File: src/rtl/mem_access_ctrl.sv
// mem_access_ctrl: load/store sequencer between the memory stage and a
// 64-bit data memory (req/ack), with read-modify-write for narrow stores.
// Optional misalignment trap: define MEM_ACCESS_MISALIGN_CHECK_EN.
// Ports: clk, rst_n (async, active low)
//   core side : REQ WE SIZE ADDR WDATA -> BUSY DONE RDATA RSIZE ERR
//   mem side  : MEM_REQ MEM_WE MEM_ADDR MEM_WDATA <- MEM_RDATA MEM_ACK
// SIZE: 00 double, 01 word, 10 half, 11 byte. Little-endian lanes.

module mem_access_ctrl #(
  parameter int ADDR_W = 64
) (
  input  logic              clk,
  input  logic              rst_n,
  input  logic              REQ,
  input  logic              WE,
  input  logic [1:0]        SIZE,
  input  logic [ADDR_W-1:0] ADDR,
  input  logic [63:0]       WDATA,
  output logic              BUSY,
  output logic              DONE,
  output logic [63:0]       RDATA,
  output logic [1:0]        RSIZE,
  output logic              ERR,
  output logic              MEM_REQ,
  output logic              MEM_WE,
  output logic [ADDR_W-1:0] MEM_ADDR,
  output logic [63:0]       MEM_WDATA,
  input  logic [63:0]       MEM_RDATA,
  input  logic              MEM_ACK
);

  typedef enum logic [1:0] {
    S_IDLE,
    S_READ,
    S_WRITE,
    S_DONE
  } state_t;

  state_t state;

  // captured request
  logic [2:0]  off_q;
  logic [1:0]  size_q;
  logic        we_q;
  logic [63:0] wdata_q;

  // registered outputs
  logic              busy_q;
  logic              done_q;
  logic [63:0]       rdata_q;
  logic [1:0]        rsize_q;
  logic              mem_req_q;
  logic              mem_we_q;
  logic [ADDR_W-1:0] mem_addr_q;
  logic [63:0]       mem_wdata_q;

  function automatic logic [63:0] lane_mask(
    input logic [1:0] s
  );
    logic [63:0] m;
    m = '0;
    unique case (s)
      2'b00: m = {64{1'b1}};
      2'b01: m = 64'h0000_0000_ffff_ffff;
      2'b10: m = 64'h0000_0000_0000_ffff;
      2'b11: m = 64'h0000_0000_0000_00ff;
      default: m = '0;
    endcase
    return m;
  endfunction

  logic [2:0] cap_off;
  logic       mis;

`ifdef MEM_ACCESS_MISALIGN_CHECK_EN
  logic err_q;

  always_comb begin
    mis = 1'b0;
    unique case (SIZE)
      2'b00: mis = |ADDR[2:0];
      2'b01: mis = |ADDR[1:0];
      2'b10: mis = ADDR[0];
      2'b11: mis = 1'b0;
      default: mis = 1'b0;
    endcase
  end

  assign cap_off = ADDR[2:0];
  assign ERR     = err_q;
`else
  // Misaligned addresses are silently rounded down
  // to the lane boundary.
  always_comb begin
    cap_off = ADDR[2:0];
    unique case (SIZE)
      2'b00: cap_off = 3'b000;
      2'b01: cap_off = {ADDR[2], 2'b00};
      2'b10: cap_off = {ADDR[2:1], 1'b0};
      2'b11: cap_off = ADDR[2:0];
      default: cap_off = ADDR[2:0];
    endcase
  end

  assign mis = 1'b0;
  assign ERR = 1'b0;
`endif

  // lane datapath on the captured request
  logic [5:0]  sh;
  logic [63:0] mask;
  logic [63:0] load_lane;
  logic [63:0] merged;

  assign sh        = {off_q, 3'b000};
  assign mask      = lane_mask(size_q);
  assign load_lane = (MEM_RDATA >> sh) & mask;
  assign merged    = (MEM_RDATA & ~(mask << sh))
                   | ((wdata_q & mask) << sh);

  logic start_wr;
  assign start_wr = WE && (SIZE == 2'b00);

  always_ff @(posedge clk or negedge rst_n) begin
    if (!rst_n) begin
      state       <= S_IDLE;
      off_q       <= '0;
      size_q      <= '0;
      we_q        <= 1'b0;
      wdata_q     <= '0;
      busy_q      <= 1'b0;
      done_q      <= 1'b0;
      rdata_q     <= '0;
      rsize_q     <= '0;
      mem_req_q   <= 1'b0;
      mem_we_q    <= 1'b0;
      mem_addr_q  <= '0;
      mem_wdata_q <= '0;
`ifdef MEM_ACCESS_MISALIGN_CHECK_EN
      err_q       <= 1'b0;
`endif
    end else begin
      unique case (state)
        S_IDLE: begin
          if (REQ) begin
            off_q      <= cap_off;
            size_q     <= SIZE;
            we_q       <= WE;
            wdata_q    <= WDATA;
            rsize_q    <= SIZE;
            rdata_q    <= '0;
            busy_q     <= 1'b1;
            mem_addr_q <= {ADDR[ADDR_W-1:3], 3'b000};
`ifdef MEM_ACCESS_MISALIGN_CHECK_EN
            err_q      <= mis;
`endif
            if (mis) begin
              state  <= S_DONE;
              done_q <= 1'b1;
            end else if (start_wr) begin
              state       <= S_WRITE;
              mem_req_q   <= 1'b1;
              mem_we_q    <= 1'b1;
              mem_wdata_q <= WDATA;
            end else begin
              state     <= S_READ;
              mem_req_q <= 1'b1;
              mem_we_q  <= 1'b0;
            end
          end
        end
        S_READ: begin
          if (MEM_ACK) begin
            if (we_q) begin
              // request stays up; only the direction flips
              state       <= S_WRITE;
              mem_we_q    <= 1'b1;
              mem_wdata_q <= merged;
            end else begin
              state     <= S_DONE;
              done_q    <= 1'b1;
              mem_req_q <= 1'b0;
              rdata_q   <= load_lane;
            end
          end
        end
        S_WRITE: begin
          if (MEM_ACK) begin
            state     <= S_DONE;
            done_q    <= 1'b1;
            mem_req_q <= 1'b0;
            mem_we_q  <= 1'b0;
          end
        end
        S_DONE: begin
          state  <= S_IDLE;
          done_q <= 1'b0;
          busy_q <= 1'b0;
        end
        default: begin
          state <= S_IDLE;
        end
      endcase
    end
  end

  assign BUSY      = busy_q;
  assign DONE      = done_q;
  assign RDATA     = rdata_q;
  assign RSIZE     = rsize_q;
  assign MEM_REQ   = mem_req_q;
  assign MEM_WE    = mem_we_q;
  assign MEM_ADDR  = mem_addr_q;
  assign MEM_WDATA = mem_wdata_q;

endmodule

File: config.mk
export PLATFORM = ihp-sg13g2
export DESIGN_NAME = mem_access_ctrl
export DESIGN_NICKNAME = d
export VERILOG_FILES = /design/src/rtl/mem_access_ctrl.sv
export SDC_FILE = /design/constraint.sdc
export NUM_CORES = 1
export LEC_CHECK = 0
export ABC_AREA = 1
export BUFFER_PORTS_ARGS = -buffer_cell sg13g2_buf_4
export CORE_MARGIN = 24
export CORE_UTILIZATION = 38
export DETAILED_ROUTE_END_ITERATION = 10
export HOLD_SLACK_MARGIN = 0.03
export PLACE_DENSITY = 0.71
export SLEW_MARGIN = 10
export SYNTH_ARGS = -nofsm -noshare
export SYNTH_HDL_FRONTEND = slang
export SYNTH_SLANG_ARGS = --single-unit
File: constraint.sdc
create_clock -name clk -period 1.5 [get_ports clk]
set_input_delay 0.3 -clock clk [delete_from_list [all_inputs] [get_ports clk]]
set_output_delay 0.3 -clock clk [all_outputs]
set_load 0.03 [all_outputs]
Word-level counts from Yosys, hierarchy flattened
Cells that the tools add are included.

storage, ports and cells
  bits in registers = 265
  bits of input ports = 199
  word-level logic and storage cells = 83

operators by class
  equal/unequal tests = 15
  shifts and indexed selects = 3
  mux-type cells = 32
  bitwise operators = 6
  reductions and logical operators = 15

operator list
  operator            number
  $mux 64             7
  $pmux 64 s2         2
  $pmux 64 s4         1
  $and 64x64->64      3
  $shl 64x6->64       2
  $not 64->64         1
  $or 64x64->64       1
  $shr 64x6->64       1
  $reduce_and 5->1    3
  $eq 2x2->1 const B  6
  $mux 1              12
  $ne 2x2->1 const B  6
  $pmux 3 s4          1
  $pmux 1 s3          3
  $mux 2              4
  $pmux 2 s4          1
  $reduce_and 4->1    2
  $eq 2x1->1 const B  3
  $logic_not 2->1     3
  $reduce_and 2->1    2
  $reduce_bool 2->1   2
  $reduce_and 3->1    1
  $reduce_bool 3->1   1
  $pmux 1 s2          1
  2 further kinds     2

Logic depth before layout (Yosys ltp)
Gate-level depths: netlist of the first run.

  depth after elaboration = 9
  depth in mapped cells = 14
  mapped depth without buffers = 11

Least setup slack after synthesis of the first run
OpenSTA, ideal clock, no wires.

  path kind = flip-flop to flip-flop
  start point = register state[0]
  end point = register mem_wdata_q[42] (netlist: MEM_WDATA[42])
  library setup time = 0.117 ns
  arrival time = 1.082 ns
  data required time = 1.383 ns
  setup slack = 0.301 ns
  cell stages (with the launch flop) = 15
  path buffers = 5
  clock period less this slack = 1.199 ns
  cells stage by stage = dfrbpq_1 buf_8 inv_8 nor2_2 buf_8 a22oi_1 nand3_1 nor2_2 buf_8 inv_4 buf_16 buf_16 a21oi_2 nand2_2 nand2_2

on the way
  longest elaborated chain between the ends = 3

RTL lines
  what                                                              line  RTL
  start: declaration                                                39    state_t state;
  start signal: assignment                                          126   state <= S_IDLE;
  start signal: assignment                                          158   state <= S_DONE;
  start signal: assignment                                          161   state <= S_WRITE;
  $eq 2x1->1 or $logic_not 2->1 (tied branches)                     143   unique case (state)
  $ne 2x2->1 (no source line) or $reduce_bool 2->1 (tied branches)  n/a
  $reduce_and 5->1 (no source line)                                 n/a
  end signal: assignment                                            178   mem_wdata_q <= merged;
  end: declaration                                                  55    logic [63:0] mem_wdata_q;

Several ways; a longest one is shown, not always the timed one.
A chain may end at the register's enable or synchronous reset.

Worst setup path after layout of the first run
  start point = register off_q[1]
  end point = register mem_wdata_q[38] (netlist: MEM_WDATA[38])

on the way
  longest elaborated chain between the ends = 7

RTL lines
  what                      line  RTL
  start: declaration        42    logic [2:0] off_q;
  start signal: assignment  146   off_q <= cap_off;
  $shl 64x6->64             118   assign merged = (MEM_RDATA & ~(mask << sh))
  $not 64->64               118
  $and 64x64->64            118
  $or 64x64->64 (*)         119   | ((wdata_q & mask) << sh);
  $mux 64 (*)               174   if (we_q) begin
  $mux 64 (*)               173   if (MEM_ACK) begin
  $pmux 64 s2 (*)           143

Every way passes the cells marked *; elsewhere a longest branch is shown, timed or not. The select of a mux whose other input is x is not followed.

==> results.toml, run 1 <==
[run_status]
outcome = "complete, no violations"

[worst_setup_path]
crit_arrival_ns = 1.65
r2r_cells = 10
critPathBufInv = 5
worstSetupStartpointType = "register"
critPathSlowestCell = "dfrbpq_1"
path_max_fanout = 8
crit_top_cell = "nand3_1"
critPathRequiredTime_ns = 1.70
crit_path_max_incr_delay_ns = 0.23
reg2reg_from = "off_q[1]$_DFFE_PN0P_"
crit_family = "buffers and inverters"
r2r_setup_slack_ns = 0.05
path_class = "reg2reg"
crit-reg2reg-capture = "MEM_WDATA[38]$_DFFE_PN0P_"
critical_path_depth = 10
crit_chain = "inv_1 > buf_8 > buf_1 > buf_1 > nand3_1 > nand3_1 > nand3_1 > buf_4 > nand2_2 > nand2_1"
cp-end-kind = "register"

[floorplan]
start_util = 0.389
die_h_um = 322
die_x_um = 322
rows = 71
core_area_um2 = 73600
dieArea_um2 = 104000
n_tap_cell = 0
ios = 398

[timing]
fmax_ghz = 0.691
relSlewSlack = 0.878
setup-tns-final_ns = 0
finalSetupViolCount = 0
final_hold_viol_count = 0
layout_worst_path_cycle_share = 0.965
period_needed_ns = 1.45
drv_slew = 0
drv_fanout = 0
skew_ns = 0.0114
rsz0062_at_grt = "no"
tightest_slew_ns = 0.307
hold_slack_ns = 0.144

[routing]
drcViolationCount = 0
via_count = 15824
drt-wirelength-per-cell_um = 34.6
viasPerCell = 6.19
detail-route-antenna-nets = 0
drt_iter0_markers = 1355
wl_mm = 88.3
dr.pass1.iters = 5

[synth]
ys_top_cells_by_area = "dfrbpq_1, nand2_1, o21ai_1, mux2_1, nand3_1"
synth_cell_types = 30
netlist_area_um2 = 28600
synth_top_cell_area_share = 0.454
synth.avg_cell_area_um2 = 14.7
synth-seq-cells = 265
seq_area_frac_synth = 0.454
synth_top_cell_by_area = "dfrbpq_1"
synthCells = 1940
synth-warning-count = 1

[pwr]
swShare = 0.366
p_clk_frac = 0.161
ir_drop_v = 0.0370
power_frac_seq = 0.375
power.internal_uw = 26000
power_density_nw_per_um2 = 1100
comb_power_share = 0.464
p_switching_uw = 15000
power.leakage_uw = 2.55

[clocking]
clkTransAtPathRegs_ns = 0.03
htree_levels = 3
cts_hold_buffers = 0
cts_inserted_buffers = 43
insertion_delay_ns = 0.33
cts_tree = "done"
clockBufferDepth = 3
clockRootBuffer = "buf_8"
clkSinkCount = 265

[final_layout]
multi_input_area_um2 = 12700
drive_above_1_share = 0.264
nets = 2749
area_growth_pct = 30.6
final_cell_mix = "buf_4, nand2_1, dfrbpq_1, buf_1, o21ai_1"
regArea_um2 = 13000
fin_util = 0.508
n_fill_cell = 4186
final_common_cell = "buf_4"
diodes = 0

[grt]
grt_pass1_wl_mm = 126
grt_max_degree = 9
grtUsageTotal = 0.108
grt_pass1_vias = 16225
gr-total-overflow = 0
antenna_found_initial = 0

[placement]
dpl.hpwl_mm = 76.0
io_buffers = 393
routabilityCongestion = 0.599

[hold_path]
hold_class = "in2reg"
hp-start = "WDATA[43]"
hold_path_end = "wdata_q[43]$_DFFE_PN0P_"
worstHoldPathCells = 3

[run]
maxCapViolCount = 0
==> timing repair <==
| action | in CTS | in global routing |
|---|---|---|
| setup endpoints to repair | 51 | 53 |
| setup buffers | 2 | 1 |
| pin swaps | 2 | 4 |
| resized for setup | 4 | 18 |
==> state kept, by name (all words and copies together), names as in the netlist <==
register and flops:
RSIZE 2, DONE 1, wdata_q 64, RDATA 64
state 2, MEM_ADDR 61, MEM_WDATA 64, we_q 1
MEM_REQ 1, BUSY 1, MEM_WE 1, off_q 3
==> per-layer routing <==
layer   track usage  up-vias  wire length, um
Metal4      0.00915       20             5970
Metal3        0.186      661            42600
Metal1            -     7790                -
Metal2        0.244     7353            39600
Metal5            0        -              162
==> through the flow <==
step	setup WS [ns]	total power, uW	area [um2]	instances
6_report	0.0525	41100	37400	2556
4_1_cts	0.0394	40900	37300	2555
2_1_floorplan	0.301	27200	28600	1943
5_1_grt	0.00817	43200	37400	2556
3_3_place_gp	0.0391	33800	35200	2501
3_5_place_dp	-0.185	34200	35200	2503
==> tightest hold or removal path: stages <==
cell and delay [ns]:
buf_4 0.06, nand2_1 0.04, o21ai_1 0.04
==> cell usage after synthesis <==
library cell	count
nand2b_1	45
and2_1	1
a21oi_2	20
buf_16	5
mux2_1	93
buf_8	22
o21ai_1	209
a21o_1	8
nand3b_1	6
inv_2	6
buf_1	45
dfrbpq_1	265
nor2_2	24
inv_8	1
buf_4	40
nand2b_2	1
nand2_2	62
nor2b_2	1
nor2b_1	10
a21oi_1	161
tielo	1
nand2_1	398
buf_2	57
nand4_1	1
inv_4	3
nor3_1	3
inv_1	128
nor2_1	122
nand3_1	186
a22oi_1	16
==> cell families after synthesis <==
family                 count (synthesis)  share of synthesized area
and+or+nand+nor                      860                      0.246
AOI/OAI and AO/OA                    414                      0.137
buffers and inverters                307                      0.104
DFF                                  265                      0.454
muxes                                 93                     0.0590
other                                  1                   0.000254
==> final cells by class <==
cell class                      instances  share of cell area
Clock buffer                           50              0.0555
Clock inverter                          1            0.000146
Inverter                              138              0.0212
Multi-Input combinational cell       1367               0.339
Sequential cell                       265               0.348
Tie cell                                4            0.000777
Timing Repair Buffer                  731               0.235
==> power groups by stage <==
stage          Combinational (uW)  Sequential (uW)  Clock [uW]
3_5_place_dp                18800            15400           0
2_1_floorplan               10400            16800           0
5_1_grt                     20600            15700        6920
3_3_place_gp                18400            15400           0
6_report                    19000            15400        6600
4_1_cts                     18900            15400        6640
==> worst max-delay path by stage <==
| stage | startpoint | to |
|---|---|---|
| 3_5_place_dp | off_q[0]$_DFFE_PN0P_ | RDATA[5]$_DFFE_PN0P_ |
| 3_3_place_gp | off_q[0]$_DFFE_PN0P_ | MEM_WDATA[41]$_DFFE_PN0P_ |
| 2_1_floorplan | state[0]$_DFFE_PN0P_ | MEM_WDATA[42]$_DFFE_PN0P_ |
| 4_1_cts | state[0]$_DFFE_PN0P_ | RDATA[34]$_DFFE_PN0P_ |
| 5_1_grt | off_q[1]$_DFFE_PN0P_ | RDATA[4]$_DFFE_PN0P_ |
| 6_report | off_q[1]$_DFFE_PN0P_ | MEM_WDATA[38]$_DFFE_PN0P_ |
No activity file was read; power rests on OpenSTA's default activity.
==> run 2: changes to the inputs <==
ABC_AREA = default   (was 1)
PLACE_DENSITY = 0.72   (was 0.71)
==> run 2 against run 1 <==
Synthesized cell count fell by 28%. Register-to-register slack barely moved. Clock-buffer cell count did not move. Core utilization is 1.1 points higher. Clock skew grew 0.012 ns.
==> results.toml, run 2 <==
[run_status]
outcome = "complete, no violations"

[pwr]
power_frac_seq = 0.407
comb_power_share = 0.423
p_switching_uw = 13200
power.internal_uw = 25600
p_clk_frac = 0.171
p_total_uw = 38800
power.leakage_uw = 2.32
power_density_nw_per_um2 = 1120
ir_drop_v = 0.0173
swShare = 0.340

[synth]
synth.most_common_cell = "dfrbpq_1"
synthCells = 1393
seq_area_frac_synth = 0.503
synth.avg_cell_area_um2 = 18.5
synth-warning-count = 1
synthFlopType = "dfrbpq_1"
synth_top_cell_by_area = "dfrbpq_1"
synth_cell_types = 31
netlist_area_um2 = 25800
ys_top_cells_by_area = "dfrbpq_1, mux2_1, o21ai_1, a22oi_1, nand2_1"
synth_top_cell_area_share = 0.503
synth_common_cells = "dfrbpq_1, mux2_1, o21ai_1, nand2_1, a22oi_1"
synth-seq-cells = 265

[clocking]
cts_inserted_buffers = 43
htree_levels = 3
clockRootBuffer = "buf_8"
cts_tree = "done"
cts_hold_buffers = 0
clkTransAtPathRegs_ns = 0.03
clockBufferDepth = 3
clkSinkCount = 265
insertion_delay_ns = 0.33

[timing]
layout_worst_path_cycle_share = 0.963
drv_slew = 0
fmax_ghz = 0.693
drv_fanout = 0
setup-tns-final_ns = 0
period_needed_ns = 1.44
relSlewSlack = 0.855
skew_ns = 0.0230
finalSetupViolCount = 0
tightest_slew_ns = 0.365
final_hold_viol_count = 0

[routing]
drt_iter0_markers = 1352
via_count = 13813
wl_mm = 86.8
detail-route-antenna-nets = 0
viasPerCell = 6.94
dr.pass1.iters = 7
drcViolationCount = 0
drt-wirelength-per-cell_um = 43.6

[floorplan]
n_tap_cell = 0
rows = 68
core_area_um2 = 67000
die_x_um = 309
ios = 398
dieArea_um2 = 95300
die_h_um = 309
start_util = 0.385

[hold_path]
worstHoldPathCells = 2
hold_path_end = "wdata_q[29]$_DFFE_PN0P_"
hp-start = "WDATA[29]"
hold_class = "in2reg"

[final_layout]
regArea_um2 = 13000
n_fill_cell = 3598
fin_cells = 1990
nets = 2183
final_cell_mix = "buf_4, dfrbpq_1, mux2_1, buf_1, o21ai_1"
diodes = 0
multi_input_area_um2 = 11300
drive_above_1_share = 0.265
final_common_cell = "buf_4"
area_growth_pct = 34.7
fin_util = 0.519

[worst_setup_path]
worstSetupStartpointType = "register"
crit-reg2reg-capture = "MEM_WDATA[42]$_DFFE_PN0P_"
path_class = "reg2reg"
crit_arrival_ns = 1.62
path_max_fanout = 8
cp-end-kind = "register"
r2r_setup_slack_ns = 0.06
critPathRequiredTime_ns = 1.68
reg2reg_from = "off_q[0]$_DFFE_PN0P_"
r2r_cells = 8

[grt]
grtUsageTotal = 0.116
antenna_found_initial = 0
grt_max_degree = 9
gr-total-overflow = 0
grt_pass1_wl_mm = 120
grt_pass1_vias = 14015

[placement]
dp_cells = 1934
dpl.hpwl_mm = 73.6
routabilityCongestion = 0.607
io_buffers = 393

[run]
maxCapViolCount = 0
run 2: changes by cell type in the layout (fill, tap and decap cells not counted), sizes merged, moves of 59 or more:
| cell | previous run | this run |
|---|---|---|
| a21oi | 181 | 87 |
| a22oi | 16 | 121 |
| buf | 781 | 722 |
| inv | 139 | 55 |
| mux2 | 93 | 209 |
| nand2 | 460 | 132 |
| nand3 | 186 | 14 |
| nor2 | 146 | 32 |
run 2: what timing repair did:
action,4_1_cts,5_1_grt
setup buffers,0,5
endpoints found under the setup margin,0,14
gates resized for setup,0,6
run 2: through the flow:
| stage | hold slack, ns | area (um2) | worst slack [ns] |
|---|---|---|---|
| 6_report | 0.168 | 34800 | 0.0562 |
| 5_1_grt | 0.131 | 34800 | -0.00607 |
| 3_5_place_dp | 0.281 | 32600 | 0.0393 |
| 4_1_cts | 0.141 | 34700 | 0.0418 |
| 3_3_place_gp | 0.276 | 32600 | 0.0601 |
| 2_1_floorplan | 0.299 | 25800 | 0.305 |
run 2: per-layer routing:
metal / vias to the layer above / share of wire / track usage / wire length (um)
Metal5: - / 0.0044 / 0.000434 / 385
Metal4: 48 / 0.070 / 0.0127 / 6090
Metal3: 727 / 0.49 / 0.203 / 42700
Metal2: 6566 / 0.43 / 0.252 / 37600
Metal1: 6472 / - / - / -
run 2: how the worst max path moves through the flow:
| stage | endpoint | from | slack [ns] | cells past startpoint |
|---|---|---|---|---|
| final | MEM_WDATA[42]$_DFFE_PN0P_ | off_q[0]$_DFFE_PN0P_ | 0.06 | 8 |
| after global routing | MEM_WDATA[26]$_DFFE_PN0P_ | state[0]$_DFFE_PN0P_ | -0.006 | 9 |
| after CTS | MEM_WDATA[49]$_DFFE_PN0P_ | off_q[0]$_DFFE_PN0P_ | 0.04 | 8 |
| after detailed placement | MEM_WDATA[35]$_DFFE_PN0P_ | SIZE[0] | 0.04 | 8 |
| after global placement | MEM_WDATA[23]$_DFFE_PN0P_ | SIZE[0] | 0.06 | 8 |
| after floorplan | MEM_WDATA[0]$_DFFE_PN0P_ | MEM_ACK | 0.30 | 7 |
run 2: power by group through the flow:
| stage | registers, uW | clock network [uW] | logic [uW] |
|---|---|---|---|
| after detailed placement | 15800 | 0 | 16100 |
| after global routing | 16000 | 6880 | 17400 |
| after floorplan | 17000 | 0 | 7750 |
| after global placement | 15700 | 0 | 15900 |
| after CTS | 15800 | 6620 | 16200 |
| final | 15800 | 6620 | 16400 |
run 2: cells by family (layout without fill, tap and decap cells):
kind of cell | after synthesis | after routing | share of synthesized area
AOI/OAI and AO/OA | 448 | 448 | 0.179
buffers and inverters | 183 | 777 | 0.0611
DFF | 265 | 265 | 0.503
muxes | 225 | 225 | 0.171
other | 1 | 4 | 0.000281
and+or+nand+nor | 271 | 271 | 0.0865
run 2: critical path, cell delays in order, from the launching register on:
cell and delay, ns:
dfrbpq_1 0.23, buf_8 0.12, buf_1 0.18, mux2_1 0.22
a22oi_1 0.10, nor3_1 0.06, a221oi_1 0.18, buf_1 0.14
a22oi_1 0.08
run 2: area by class of cell:
cell class,count,share of cell area
Inverter,54,0.00851
Sequential cell,265,0.373
Timing Repair Buffer,672,0.234
Clock buffer,50,0.0596
Clock inverter,1,0.000157
Tie cell,4,0.000835
Multi-Input combinational cell,944,0.324
